--- src/rtl/morse_transmitter.sv ---
// morse_transmitter: serialises a captured on/off pattern MSB-first, holding each symbol rate+1 cycles,
// with optional repeat, abort and a one-cycle done pulse on normal completion.
module morse_transmitter #(
    parameter int WIDTH = 16,
    parameter int DIV_W = 32,
    parameter int LEN_W = 5
) (
    input  logic             clock,
    input  logic             aresetn,
    input  logic             start,
    input  logic [WIDTH-1:0] pattern,
    input  logic [LEN_W-1:0] length,
    input  logic [DIV_W-1:0] rate,
    input  logic             repeat_en,
    input  logic             abort,
    output logic             serial_out,
    output logic             busy,
    output logic             done
);
    typedef enum logic {IDLE, SEND} state_t;

    state_t             state, state_d;
    logic [WIDTH-1:0]   shreg, shreg_d, pat_q, pat_d;
    logic [LEN_W-1:0]   len_q, len_d, rem, rem_d, len_c;
    logic [DIV_W-1:0]   rate_q, rate_d, cnt, cnt_d;
    logic               done_q, done_d, armed;

    assign len_c      = (length > LEN_W'(WIDTH)) ? LEN_W'(WIDTH) : length;
    assign busy       = (state == SEND);
    assign serial_out = busy & shreg[WIDTH-1];
    assign done       = done_q;

    // cnt counts down to zero, so an all-ones rate never overflows
    always_comb begin
        state_d = state;
        shreg_d = shreg;
        cnt_d   = cnt;
        rem_d   = rem;
        pat_d   = pat_q;
        len_d   = len_q;
        rate_d  = rate_q;
        done_d  = 1'b0;
        if (abort) begin
            state_d = IDLE;
            shreg_d = '0;
        end else if (state == IDLE) begin
            if (start && armed) begin
                pat_d   = pattern;
                len_d   = len_c;
                rate_d  = rate;
                shreg_d = pattern;
                cnt_d   = rate;
                rem_d   = len_c;
                state_d = (len_c != '0) ? SEND : IDLE;
                done_d  = (len_c == '0);
            end
        end else if (cnt != '0) begin
            cnt_d = cnt - DIV_W'(1);
        end else if (rem > LEN_W'(1)) begin
            shreg_d = {shreg[WIDTH-2:0], 1'b0};
            rem_d   = rem - LEN_W'(1);
            cnt_d   = rate_q;
        end else if (repeat_en) begin
            shreg_d = pat_q;
            rem_d   = len_q;
            cnt_d   = rate_q;
        end else begin
            state_d = IDLE;
            shreg_d = '0;
            rem_d   = '0;
            done_d  = 1'b1;
        end
    end

    // armed holds off start for the first edge after reset release
    always_ff @(posedge clock or negedge aresetn) begin
        if (!aresetn) begin
            state  <= IDLE;
            shreg  <= '0;
            cnt    <= '0;
            rem    <= '0;
            pat_q  <= '0;
            len_q  <= '0;
            rate_q <= '0;
            done_q <= 1'b0;
            armed  <= 1'b0;
        end else begin
            state  <= state_d;
            shreg  <= shreg_d;
            cnt    <= cnt_d;
            rem    <= rem_d;
            pat_q  <= pat_d;
            len_q  <= len_d;
            rate_q <= rate_d;
            done_q <= done_d;
            armed  <= 1'b1;
        end
    end
endmodule

--- config.mk ---
export PLATFORM = asap7
export DESIGN_NAME = morse_transmitter
export DESIGN_NICKNAME = d
export VERILOG_FILES = /design/src/rtl/morse_transmitter.sv
export SDC_FILE = /design/constraint.sdc
export NUM_CORES = 1
export LEC_CHECK = 0
export BUFFER_PORTS_ARGS = -buffer_cell BUFx2_ASAP7_75t_R
export CORE_ASPECT_RATIO = 0.5
export CORE_MARGIN = 2
export CORE_UTILIZATION = 50
export CORNER = WC
export DETAILED_ROUTE_END_ITERATION = 16
export PLACE_DENSITY = 0.7
export SETUP_SLACK_MARGIN = 2.0
export SYNTH_ARGS = -nofsm -noshare
export SYNTH_HDL_FRONTEND = slang
export SYNTH_SLANG_ARGS = --single-unit
--- constraint.sdc ---
# times in ps, capacitances in fF
create_clock -name clock -period 700 [get_ports clock]
set_input_delay 140 -clock clock [delete_from_list [all_inputs] [get_ports clock]]
set_output_delay 140 -clock clock [all_outputs]
set_load 5 [all_outputs]
--- asap7_excerpts/config.mk ---
# Some lines of asap7/config.mk
# A value set with ?= is a default, which the design's own settings replace.
export DONT_USE_CELLS          = *x1p*_ASAP7* *xp*_ASAP7*
export DONT_USE_CELLS          += SDF* ICG*
export IO_PLACER_H             ?= M4
export IO_PLACER_V             ?= M5
export PLACE_DENSITY ?= 0.60
export MIN_ROUTING_LAYER       ?= M2
export MIN_CLK_ROUTING_LAYER   ?= M4
export MAX_ROUTING_LAYER       ?= M7
--- asap7_excerpts/tech.lef ---
# Some lines of asap7/lef/asap7_tech_1x_201209.lef
LAYER M2
  TYPE ROUTING ;
  DIRECTION HORIZONTAL ;
  WIDTH 0.018 ;
  PITCH 0.045 0.036 ;
END M2
LAYER M3
  TYPE ROUTING ;
  DIRECTION VERTICAL ;
  PITCH 0.036 ;
  WIDTH 0.018 ;
END M3
LAYER M4
  TYPE ROUTING ;
  DIRECTION HORIZONTAL ;
  PITCH 0.048 ;
  WIDTH 0.024 ;
END M4
LAYER M5
  TYPE ROUTING ;
  DIRECTION VERTICAL ;
  PITCH 0.048 ;
  WIDTH 0.024 ;
END M5
LAYER M6
  TYPE ROUTING ;
  DIRECTION HORIZONTAL ;
  PITCH 0.064 ;
  WIDTH 0.032 ;
END M6
LAYER M7
  TYPE ROUTING ;
  DIRECTION VERTICAL ;
  PITCH 0.064 ;
  WIDTH 0.032 ;
  TYPE ROUTING ;
  DIRECTION VERTICAL ;
END M7
# Some lines of asap7/lef/asap7sc7p5t_28_R_1x_220121a.lef
SITE asap7sc7p5t
  CLASS CORE ;
  SIZE 0.054 BY 0.270 ;
END asap7sc7p5t
--- asap7_excerpts/setRC.tcl ---
# Some lines of asap7/setRC.tcl
# kohm/um and fF/um, for estimates until the routed wires are extracted.
set_layer_rc -layer M2 -resistance 4.62311E-02 -capacitance 1.84542E-01
set_layer_rc -layer M3 -resistance 3.63251E-02 -capacitance 1.53955E-01
set_layer_rc -layer M4 -resistance 2.03083E-02 -capacitance 1.89434E-01
set_layer_rc -layer M5 -resistance 1.93005E-02 -capacitance 1.71593E-01
set_layer_rc -layer M6 -resistance 1.18619E-02 -capacitance 1.76146E-01
set_layer_rc -layer M7 -resistance 1.25311E-02 -capacitance 1.47030E-01
set_wire_rc -signal -resistance 3.23151E-02 -capacitance 1.73323E-01
set_wire_rc -clock -resistance 5.13971E-02 -capacitance 1.44549E-01
--- asap7_excerpts/cells.lib ---
/* Parts of the Liberty data used for synthesis and timing (excerpt, values as in the source). It
   holds, for a selection of cell families, the type with the most total area after synthesis (run
   1). Some cells of the worst setup path after synthesis (run 1) are included. Some of that path's
   arcs have their delay table, with only the index points near the path's slews and loads. Where
   several tables fit an arc's edges, the slowest sets its delay; tables that set no delay on this
   path are left out. Further tables are examples, with their first few index points only. Units and
   nominal conditions, the same in each file, are given once. Everything else is left out. */
/* asap7/lib/NLDM/asap7sc7p5t_AO_RVT_SS_nldm_211120.lib.gz */
library (asap7sc7p5t_AO_RVT_SS_nldm_211120) {
  delay_model : table_lookup;
  capacitive_load_unit (1,ff);
  leakage_power_unit : "1pW";
  time_unit : "1ps";
  voltage_unit : "1V";
  nom_temperature : 100;
  nom_voltage : 0.63;
  operating_conditions (PVT_0P63V_100C) {
    process : 1;
    temperature : 100;
    voltage : 0.63;
  }
  lu_table_template (delay_template_7x7_x1) {
    variable_1 : input_net_transition;
    variable_2 : total_output_net_capacitance;
  }
  cell (AO21x1_ASAP7_75t_R) {
    area : 0.08748;
    leakage_power () {
      value : 1595.57;
    }
    pin (Y) {
      direction : output;
      function : "(A1 * A2) + (B)";
      max_capacitance : 46.08;
    }
    pin (A1) {
      direction : input;
      capacitance : 0.514506;
      rise_capacitance : 0.514506;
      fall_capacitance : 0.50706;
    }
    pin (A2) {
      direction : input;
      capacitance : 0.528252;
      rise_capacitance : 0.528014;
      fall_capacitance : 0.528252;
    }
    pin (B) {
      direction : input;
      capacitance : 0.529141;
      rise_capacitance : 0.525341;
      fall_capacitance : 0.529141;
    }
  }
  cell (AO32x1_ASAP7_75t_R) {
    area : 0.11664;
    pin (Y) {
      direction : output;
      function : "(A1 * A2 * A3) + (B1 * B2)";
      max_capacitance : 46.08;
      timing () {
        related_pin : "B1";
        timing_sense : positive_unate;
        timing_type : combinational;
        when : "(A1 * A2 * !A3 * B2)";
        cell_rise (delay_template_7x7_x1) {
          index_1 ("10, 20, 40");
          index_2 ("0.72, 1.44, 2.88");
          values ( \
            "34.4663, 40.7022, 51.1411", \
            "37.7144, 43.8297, 54.2877", \
            "44.1145, 50.2219, 60.68" \
          );
        }
      }
    }
    pin (A1) {
      direction : input;
      capacitance : 0.466978;
      rise_capacitance : 0.464106;
      fall_capacitance : 0.466978;
    }
    pin (A2) {
      direction : input;
      capacitance : 0.382854;
      rise_capacitance : 0.382854;
      fall_capacitance : 0.380172;
    }
    pin (A3) {
      direction : input;
      capacitance : 0.431154;
      rise_capacitance : 0.431154;
      fall_capacitance : 0.427334;
    }
    pin (B1) {
      direction : input;
      capacitance : 0.415392;
      rise_capacitance : 0.415392;
      fall_capacitance : 0.415157;
    }
    pin (B2) {
      direction : input;
      capacitance : 0.373094;
      rise_capacitance : 0.373094;
      fall_capacitance : 0.368904;
    }
  }
}
/* asap7/lib/NLDM/asap7sc7p5t_INVBUF_RVT_SS_nldm_220122.lib.gz */
library (asap7sc7p5t_INVBUF_RVT_SS_nldm_211120) {
  lu_table_template (delay_template_7x7_x1) {
    variable_1 : input_net_transition;
    variable_2 : total_output_net_capacitance;
  }
  cell (BUFx3_ASAP7_75t_R) {
    area : 0.08748;
    pin (Y) {
      direction : output;
      function : "A";
      max_capacitance : 92.16;
      timing () {
        related_pin : "A";
        timing_sense : positive_unate;
        timing_type : combinational;
        cell_rise (delay_template_7x7_x1) {
          index_1 ("10, 20, 40");
          index_2 ("1.44, 2.88");
          values ( \
            "23.3848, 27.1437", \
            "27.1431, 30.8771", \
            "33.8486, 37.6256" \
          );
        }
      }
    }
    pin (A) {
      direction : input;
      capacitance : 0.587707;
      rise_capacitance : 0.587656;
      fall_capacitance : 0.587707;
    }
  }
}
/* asap7/lib/NLDM/asap7sc7p5t_OA_RVT_SS_nldm_211120.lib.gz */
library (asap7sc7p5t_OA_RVT_SS_nldm_211120) {
  lu_table_template (delay_template_7x7_x1) {
    variable_1 : input_net_transition;
    variable_2 : total_output_net_capacitance;
  }
  cell (OAI21x1_ASAP7_75t_R) {
    area : 0.11664;
    pin (Y) {
      direction : output;
      function : "(!A1 * !A2) + (!B)";
      max_capacitance : 46.08;
      timing () {
        related_pin : "B";
        timing_sense : negative_unate;
        timing_type : combinational;
        when : "(!A1 * A2)";
        cell_rise (delay_template_7x7_x1) {
          index_1 ("10, 20, 40");
          index_2 ("0.72, 1.44");
          values ( \
            "10.0021, 12.4443", \
            "13.127, 16.0985", \
            "17.3281, 21.4782" \
          );
        }
      }
    }
    pin (A1) {
      direction : input;
      capacitance : 1.02824;
      rise_capacitance : 1.02824;
      fall_capacitance : 1.01848;
    }
    pin (A2) {
      direction : input;
      capacitance : 0.874367;
      rise_capacitance : 0.874367;
      fall_capacitance : 0.872499;
    }
    pin (B) {
      direction : input;
      capacitance : 1.16756;
      rise_capacitance : 1.16664;
      fall_capacitance : 1.16756;
    }
  }
  cell (OAI22x1_ASAP7_75t_R) {
    area : 0.1458;
    leakage_power () {
      value : 2409.13;
    }
    pin (Y) {
      direction : output;
      function : "(!A1 * !A2) + (!B1 * !B2)";
      max_capacitance : 46.08;
    }
    pin (A1) {
      direction : input;
      capacitance : 0.986373;
      rise_capacitance : 0.978498;
      fall_capacitance : 0.986373;
    }
    pin (A2) {
      direction : input;
      capacitance : 1.12479;
      rise_capacitance : 1.12479;
      fall_capacitance : 1.12278;
    }
    pin (B1) {
      direction : input;
      capacitance : 0.900174;
      rise_capacitance : 0.900174;
      fall_capacitance : 0.897666;
    }
    pin (B2) {
      direction : input;
      capacitance : 1.03847;
      rise_capacitance : 1.03847;
      fall_capacitance : 1.02743;
    }
  }
}
/* asap7/lib/NLDM/asap7sc7p5t_SEQ_RVT_SS_nldm_220123.lib */
library (asap7sc7p5t_SEQ_RVT_SS_nldm_220123) {
  power_lut_template (passive_power_template_7x1) {
    variable_1 : input_transition_time;
  }
  cell (DFFASRHQNx1_ASAP7_75t_R) {
    area : 0.37908;
    leakage_power () {
      value : 4004.39;
    }
    pin (QN) {
      direction : output;
      function : "IQN";
      max_capacitance : 46.08;
    }
    pin (CLK) {
      direction : input;
      capacitance : 0.433982;
      rise_capacitance : 0.433982;
      fall_capacitance : 0.433396;
      internal_power () {
        when : "(!D * !RESETN * !SETN * !QN)";
        rise_power (passive_power_template_7x1) {
          index_1 ("5, 10");
          values ( \
            "0.212268, 0.210696" \
          );
        }
      }
    }
    pin (D) {
      direction : input;
      capacitance : 0.527811;
      rise_capacitance : 0.527811;
      fall_capacitance : 0.521693;
    }
    pin (RESETN) {
      direction : input;
      capacitance : 0.704025;
      rise_capacitance : 0.704025;
      fall_capacitance : 0.701066;
    }
    pin (SETN) {
      direction : input;
      capacitance : 1.02641;
      rise_capacitance : 1.02641;
      fall_capacitance : 1.0259;
    }
    ff (IQN,IQNN) {
      clear : "!SETN";
      clocked_on : "CLK";
      next_state : "!D";
      preset : "!RESETN";
    }
  }
}
/* asap7/lib/NLDM/asap7sc7p5t_SIMPLE_RVT_SS_nldm_211120.lib.gz */
library (asap7sc7p5t_SIMPLE_RVT_SS_nldm_211120) {
  lu_table_template (delay_template_7x7_x1) {
    variable_1 : input_net_transition;
    variable_2 : total_output_net_capacitance;
  }
  cell (AND4x2_ASAP7_75t_R) {
    area : 0.11664;
    pin (Y) {
      direction : output;
      function : "(A * B * C * D)";
      max_capacitance : 92.16;
      timing () {
        related_pin : "D";
        timing_sense : positive_unate;
        timing_type : combinational;
        cell_rise (delay_template_7x7_x1) {
          index_1 ("20, 40, 80, 160");
          index_2 ("2.88, 5.76");
          values ( \
            "62.7108, 74.7944", \
            "66.1273, 78.1732", \
            "72.1433, 84.1994", \
            "81.6914, 94.1264" \
          );
        }
      }
    }
    pin (A) {
      direction : input;
      capacitance : 0.551918;
      rise_capacitance : 0.551509;
      fall_capacitance : 0.551918;
    }
    pin (B) {
      direction : input;
      capacitance : 0.510145;
      rise_capacitance : 0.510145;
      fall_capacitance : 0.500609;
    }
    pin (C) {
      direction : input;
      capacitance : 0.506516;
      rise_capacitance : 0.506516;
      fall_capacitance : 0.496073;
    }
    pin (D) {
      direction : input;
      capacitance : 0.524189;
      rise_capacitance : 0.524189;
      fall_capacitance : 0.512559;
    }
  }
  cell (NOR2x1_ASAP7_75t_R) {
    area : 0.08748;
    leakage_power () {
      value : 1352.53;
    }
    pin (Y) {
      direction : output;
      function : "(!A * !B)";
      max_capacitance : 46.08;
    }
    pin (A) {
      direction : input;
      capacitance : 0.940205;
      rise_capacitance : 0.913092;
      fall_capacitance : 0.940205;
    }
    pin (B) {
      direction : input;
      capacitance : 0.955654;
      rise_capacitance : 0.955654;
      fall_capacitance : 0.953931;
    }
  }
  cell (NOR2x2_ASAP7_75t_R) {
    area : 0.1458;
    pin (Y) {
      direction : output;
      function : "(!A * !B)";
      max_capacitance : 92.16;
      timing () {
        related_pin : "B";
        timing_sense : negative_unate;
        timing_type : combinational;
        cell_fall (delay_template_7x7_x1) {
          index_1 ("20, 40, 80");
          index_2 ("5.76, 11.52");
          values ( \
            "26.5561, 40.7421", \
            "34.0992, 48.1849", \
            "46.5631, 63.4651" \
          );
        }
      }
    }
    pin (A) {
      direction : input;
      capacitance : 1.81013;
      rise_capacitance : 1.75854;
      fall_capacitance : 1.81013;
    }
    pin (B) {
      direction : input;
      capacitance : 1.92722;
      rise_capacitance : 1.92722;
      fall_capacitance : 1.9247;
    }
  }
}
Use of the excerpt's cells after synthesis (run 1):

Instances and area
* DFFASRHQNx1: count 109, area of all instances 41.320 µm²
* AO21x1: count 102, area of all instances 8.923 µm²
* NOR2x1: count 62, area of all instances 5.424 µm²
* OAI22x1: count 25, area of all instances 3.645 µm²
* OAI21x1: count 18, area of all instances 2.100 µm²
* AO32x1: count 11, area of all instances 1.283 µm²
* BUFx3: count 9, area of all instances 0.787 µm²
* AND4x2: count 2, area of all instances 0.233 µm²
* NOR2x2: count 1, area of all instances 0.146 µm²
* types not in the excerpt (28): count 308, area of all instances 29.466 µm²
* all cells: count 647, area of all instances 93.327 µm²

Slew, load and delay along the worst setup path after synthesis (run 1):

OpenSTA, ideal clock, no wires.

* kind: register to register
* clock arrival at the launching flip-flop: 0.0 ps

Arcs
* DFFASRHQNx1: arc CLK to QN, edges rise to rise, input slew 0.0 ps, fanout 6, load 3.49 fF, arc delay 99.9 ps, arrival at the output 99.9 ps
* AND4x2: arc D to Y, edges rise to rise, input slew 70.4 ps, fanout 8, load 4.49 fF, arc delay 77.4 ps, arrival at the output 177.3 ps
* AND5x2: arc E to Y, edges rise to rise, input slew 48.4 ps, fanout 5, load 4.39 fF, arc delay 77.6 ps, arrival at the output 255.0 ps
* AND5x2: arc D to Y, edges rise to rise, input slew 47.1 ps, fanout 3, load 2.92 fF, arc delay 72.4 ps, arrival at the output 327.4 ps
* NOR2x2: arc B to Y, edges rise to fall, input slew 36.3 ps, fanout 10, load 10.53 fF, arc delay 44.4 ps, arrival at the output 371.8 ps
* BUFx12f: arc A to Y, edges fall to fall, input slew 62.6 ps, fanout 10, load 6.35 fF, arc delay 41.9 ps, arrival at the output 413.7 ps
* OAI21x1: arc B to Y, edges fall to rise, input slew 15.4 ps, fanout 1, load 0.42 fF, arc delay 10.5 ps, arrival at the output 424.2 ps
* AO32x1: arc B1 to Y, edges rise to rise, input slew 22.0 ps, fanout 1, load 0.59 fF, arc delay 37.2 ps, arrival at the output 461.4 ps
* BUFx3: arc A to Y, edges rise to rise, input slew 19.8 ps, fanout 1, load 0.53 fF, arc delay 24.7 ps, arrival at the output 486.2 ps

* data arrival time: 486.2 ps
* required time: 667.0 ps
* path slack: 180.9 ps

==> run metrics, run 1 <==
status completed; # DRC 0; Antenna Cells 0; Starting Density between 50% and 60%; post-route setup TNS 0 ps; fin. max-slew vios 0; initial DRC count 221; dpl cells 852; final core occ 56.9%; clock root cell BUFx4; final std cells w/o fill 868; Clock Sinks about 110; final worst setup slack 101 ps; vias in the first global route 6064; syn avg cell area 0.144 um2; Data required, critical path 766 ps; share of layout cells above drive strength 1 22.8%; antenna violation net count after detailed routing 0; DR WL/cell 2.31 um; Warnings, synthesis 1; H-tree depth 3; CP startpoint kind flop; min cycle time layout about 600 ps; WL M3 just over 900 um; Slew HR 24.8%; routed length on M2 793 um; worst slew pin tran ~240 ps; hold-fix buffers at CTS 0; total iterations of the first detailed-routing run 4; Yosys reg bits 109; global-route wire length before repair 3130 um; DP Area 102 um2; Final Wtd Congestion 0.567; pre-CTS setup slack about 110 ps; total grt overflow 0; Register-to-Register Path Depth 7; Max Buffers Root-to-Sink 2; min-delay worst type in -> reg; largest net degree at the start of global routing 64; endpoints failing hold 0; Leak about 900 nW; VDD IR max 0.00126 V; part of the cycle the worst path needs 85.6%; Achievable Freq 1670 MHz; Post-Syn Instances 647; max_cap viols 0; Die Y 13.7 um; WL M4 ~210 um; hold path depth 2; Core Region 182 um2; post-synthesis sequential area ratio between 40% and 50%; crit-path max cell delay 120 ps; CTS Buf Count 9; clock transition at the registers of the reported paths 48 ps; full die area 319 um2; crit end category flop; Avg Vias per Cell between 7 and 8; row count 35; CP max-delay cell DFFASRHQNx1; die width 23.3 um; TritonCTS clock tree done; Unique masters post-synth 37; post-CTS setup buffer count 0; IO Pins 61; final WL 2010 um; leading cell type in the layout, fill and taps excluded TIEHIx1; port bufs 60; CP most frequent cell AND5x2; post-CTS resize count 0; GRT Overall Usage 7.64%; critical path class reg -> reg; commonest cells after routing, fill and taps aside 110 x TIEHIx1, 109 x DFFASRHQNx1, 102 x AO21x1; pwr/cell area roughly 3600 nW/um2; Syn Std Cell Area 93.3 um2; Worst Path Arrival 665 ps; Finished Cell Area 103 um2; crit-path cells AND4x2, AND5x2, AND5x2, NOR2x2, BUFx3, OA21x2, AOI22x1; later-pin clock latency in the skew report 101 ps; unrepaired setup endpoints after global routing no; DP HPWL 1420 um; Crit Path Max Fanout 21; Final setup violation count 0; routed via count 6794; Layout area overhead 10.7%; Worst Clk Skew 8.62 ps; Net count, final 851
## cells by family after synthesis
kind of cell	after synthesis	share of synthesized area (%)
AND/OR/NAND/NOR	194	19.8
AO/OA/AOI/OAI	240	27.8
flip-flops	109	44.3
other	1	0.0469
buffers and inverters	97	7.06
XOR/XNOR	6	1.03
## through the flow
step	total power, mW	hold slack, ps
2_1_floorplan	0.277	77.9
3_3_place_gp	0.292	81.4
3_5_place_dp	0.293	81.3
4_1_cts	0.371	61.2
5_1_grt	0.384	55.5
6_report	0.371	63.1
## sequential cells by signal, summed over array words and instances (netlist names)
| signal | cells |
|---|---|
| done | 1 |
| len_q | 5 |
| shreg | 16 |
| rem | 5 |
| rate_q | 32 |
| cnt | 32 |
| armed | 1 |
| pat_q | 16 |
| busy | 1 |
## worst paths after layout
check / from / slack [ps] / end
max: cnt[17] / 101 / cnt[4]
min: rate[17] / 63 / rate_q[17]
max reg2reg: cnt[17] / 101 / cnt[4]
min reg2reg: shreg[13] / 82 / shreg[13]
max in group asynchronous: aresetn / 429 / pat_q[14]
min in group asynchronous: aresetn / 77 / rate_q[13]
## critical path, delay by kind of cell, from the launching register on
kind / cells / cell delay (ps)
compound gates: 2 / 61
buf+inv: 1 / 73
flops: 1 / 120
simple gates: 4 / 304
## final cells by class
type                       count  area [um2]
clock buffer                  14        1.62
clock inverter                 2       0.175
fill                         974        78.4
inverter                      46        2.03
multi-input combinational    440        45.4
sequential                   109        41.3
tap                           70        2.04
tie                          110        4.81
timing repair buffer          77        5.93
## synthesized netlist by cell type
cell / count / area (um2)
OR4x1: 3 / 0.306
AND4x1: 21 / 2.14
AO221x1: 4 / 0.583
BUFx12f: 2 / 0.525
AOI21x1: 17 / 1.98
BUFx4f: 3 / 0.350
AO21x2: 1 / 0.102
NOR2x1: 62 / 5.42
OAI22x1: 25 / 3.65
AND5x2: 3 / 0.875
AND5x1: 3 / 0.350
AND4x2: 2 / 0.233
AO31x2: 1 / 0.233
NAND3x1: 3 / 0.481
INVx1: 46 / 2.01
BUFx3: 9 / 0.787
AO32x1: 11 / 1.28
TIEHIx1: 1 / 0.0437
AND3x4: 1 / 0.204
AND3x1: 22 / 1.92
OA21x2: 23 / 2.35
DFFASRHQNx1: 109 / 41.3
AO21x1: 102 / 8.92
AOI211x1: 2 / 0.350
OA211x2: 26 / 3.03
AO22x1: 7 / 0.919
AND2x2: 16 / 1.40
NAND2x1: 22 / 1.92
XOR2x2: 3 / 0.481
AOI22x1: 3 / 0.437
OR2x2: 8 / 0.700
BUFx2: 34 / 2.48
OR3x1: 27 / 2.36
BUFx6f: 3 / 0.437
XNOR2x2: 3 / 0.481
OAI21x1: 18 / 2.10
NOR2x2: 1 / 0.146
## layer usage
layer | part of all wire [%] | up-vias | GRT usage [%]
M4 | 10 | 67 | 2.45
M6 | 0 | 0 | 0
M7 | 0 | - | 0
M3 | 46 | 443 | 14.5
M1 | - | 2485 | -
M5 | 3.5 | 2 | 1.82
M2 | 40 | 3797 | 18.6
## report_power, final
part           leakage [nW]  internal [mW]  switching (mW)
combinational           618         0.0546          0.0530
sequential              248          0.154          0.0277
clock                  30.4         0.0338          0.0465
Power figures use the tool's default switching activity.
==> run 2, diff against run 1 <==
- ABC_AREA: not set -> 1
- CTS_BUF_LIST: not set -> BUFx4_ASAP7_75t_R
==> run metrics, run 2 <==
DR WL/cell 2.00 um (-13%); post-route setup TNS 0 ps (unchanged); status completed; top-count cell post-synth NOR2x1; initial DRC count 112 (-49%); main combinational cell family by area after synthesis simple AND/OR/NAND/NOR gates; Worst Path Arrival 712 ps (+47 ps); CP startpoint kind flop; die width 24.3 um (+4.2%); Unique masters post-synth 31 (-16%); VDD IR max 0.00124 V (-1.9%); min-delay worst type in -> async; DP HPWL 1410 um (-0.52%); Leak 971 nW (+8.2%); IO Pins 61 (unchanged); Clock Sinks 109 (unchanged); Data required, critical path 776 ps (+10 ps); largest area contributor in the netlist DFFASRHQNx1; post-synthesis sequential area ratio 40.1% (-4.2 points); part of the cycle the worst path needs 90.9% (+5.3 points); Post-Syn Instances 751 (+16%); later-pin clock latency in the skew report 105 ps (+4 ps); Final Hold Slack 52.3 ps (-10.8 ps); Warnings, synthesis 1 (unchanged); unrepaired setup endpoints after global routing no; syn avg cell area 0.137 um2 (-4.9%); Final Wtd Congestion 0.556 (-1.9%); Avg Vias per Cell 7.03 (-10%); Core Region 202 um2 (+11%); commonest cells after routing, fill and taps aside 136 x NOR2x1, 110 x TIEHIx1, 109 x DFFASRHQNx1; share of layout cells above drive strength 1 18.9% (-3.9 points); routed length on M2 773 um (-2.5%); fin. max-slew vios 0 (unchanged); critical path class reg -> reg; post-CTS resize count 0 (unchanged); Commonest cells post-synth 136 x NOR2x1, 109 x DFFASRHQNx1, 93 x AO21x1, 86 x NAND2x1, 69 x OAI21x1; clock transition at the registers of the reported paths 50 ps (+2 ps); Slew HR 16.7% (-8.1 points); total grt overflow 0 (unchanged); worst slew pin tran 267 ps (+25.9 ps); biggest regs cnt x32, rate_q x32; compound-gate portion of the synthesized area 24.6% (-3.2 points); WL M4 177 um (-16%); WL M3 952 um (+2.3%); min cycle time layout 636 ps (+36.9 ps); leading cell type in the layout, fill and taps excluded NOR2x1; final WL 1980 um (-1.5%); top cells by area, synth DFFASRHQNx1 40%, NOR2x1 12%, AO21x1 7.9%, OAI21x1 7.8%, NAND2x1 7.3%; Die Y 14.2 um (+3.6%); routed via count 6940 (+2.1%); vias in the first global route 6528 (+7.7%); Achievable Freq 1570 MHz (-5.8%); final core occ 56.1% (-0.81 points); post-synthesis adder-cell area fraction 0% (unchanged); Antenna Cells 0 (unchanged); max_cap viols 0 (unchanged); asr flop ratio synth 100% (unchanged); clock root cell BUFx4; H-tree depth 3 (unchanged); antenna violation net count after detailed routing 0 (unchanged); port bufs 60 (unchanged); hold-fix buffers at CTS 0 (unchanged); XOR/XNOR Fraction of Synth Area 1.87% (+0.84 points); Crit Path Max Fanout 15 (-29%); Yosys reg bits 109 (unchanged); post-synth top area share 40.1% (-4.2 points); full die area 344 um2 (+8.0%); row count 37 (+5.7%); Starting Density 50.9% (-0.42 points); Simple-Gate Fraction of Synth Area 26.8% (+7.0 points); Worst Clk Skew 8.22 ps (-0.396 ps); crit end category flop; Net count, final 966 (+14%); endpoints failing hold 0 (unchanged); GRT Overall Usage 7.28% (-0.36 points); Worst Setup SP cnt[0]; Max Buffers Root-to-Sink 2 (unchanged); # DRC 0 (unchanged); Syn Std Cell Area 103 um2 (+10%); filler cell count 1102 (+13%); pwr/cell area 3470 nW/um2 (-3.4%); largest net degree at the start of global routing 64 (unchanged); TritonCTS clock tree done; FF+latch area 41.3 um2 (unchanged); CTS Buf Count 9 (unchanged); Layout area overhead 10.0%; multi-input logic area 54.9 um2 (+21%); Final setup violation count 0 (unchanged); total iterations of the first detailed-routing run 4 (unchanged); reg2reg start cnt[0]; post-CTS setup buffer count 0 (unchanged); global-route wire length before repair 3240 um (+3.4%); Synth Flop Type DFFASRHQNx1
run 2: path summary, 6_finish.rpt:
| kind | end | slack (ps) | cells past startpoint |
|---|---|---|---|
| min in group clock | rate_q[5] | 58 | 2 |
| worst max register to register | cnt[15] | 64 | 10 |
| worst min register to register | shreg[8] | 82 | 1 |
| worst min-delay path | rate_q[26] | 52 | 1 |
| worst max-delay path | cnt[15] | 64 | 10 |
| max in group asynchronous | pat_q[13] | 437 | 2 |
run 2: layer usage:
metal / share of wire (%) / GRT usage [%]
M6: 0 / 0
M5: 3.6 / 1.95
M2: 39 / 16.2
M4: 9.0 / 2.92
M3: 48 / 14.5
M7: 0 / 0
run 2: per-stage QoR:
step | total power [mW] | std cells | area (um2) | setup slack (ps)
2_1_floorplan | 0.304 | 860 | 108 | 140
3_3_place_gp | 0.321 | 971 | 112 | 86.3
3_5_place_dp | 0.322 | 971 | 112 | 71.2
4_1_cts | 0.395 | 987 | 113 | 62.7
5_1_grt | 0.411 | 987 | 113 | 33.5
6_report | 0.393 | 987 | 113 | 64.0
run 2: logic make-up (layout without fill, tap and decap cells):
| group | after synthesis | count (layout) |
|---|---|---|
| simple gates | 297 | 297 |
| other cells | 1 | 110 |
| buf+inv | 94 | 147 |
| compound gates | 238 | 238 |
| flops | 109 | 109 |
| xor+xnor | 12 | 12 |
run 2: worst max-delay path, cell delays in order (launching register included):
cell and delay [ps]:
DFFASRHQNx1 129, NAND2x2 46, NOR2x2 40, NAND2x2 55, NOR2x2 53, NAND2x2 46, NAND2x2 51, BUFx2 86
OAI21x1 38, OAI21x1 21, NAND2x1 28
run 2: final cells by class:
cell class              instances  share of cell area [%]
clock buffers                   9                   0.810
clock inverters                 7                   0.733
inverters                      54                    2.17
multi-input cells             547                    48.4
flip-flops and latches        109                    36.4
well taps                      74                    1.90
tie cells                     110                    4.24
repair buffers                 77                    5.27
run 2: report_power, final:
part           switching [mW]  internal (mW)
Sequential             0.0260          0.153
Clock                  0.0512         0.0226
Combinational          0.0747         0.0646
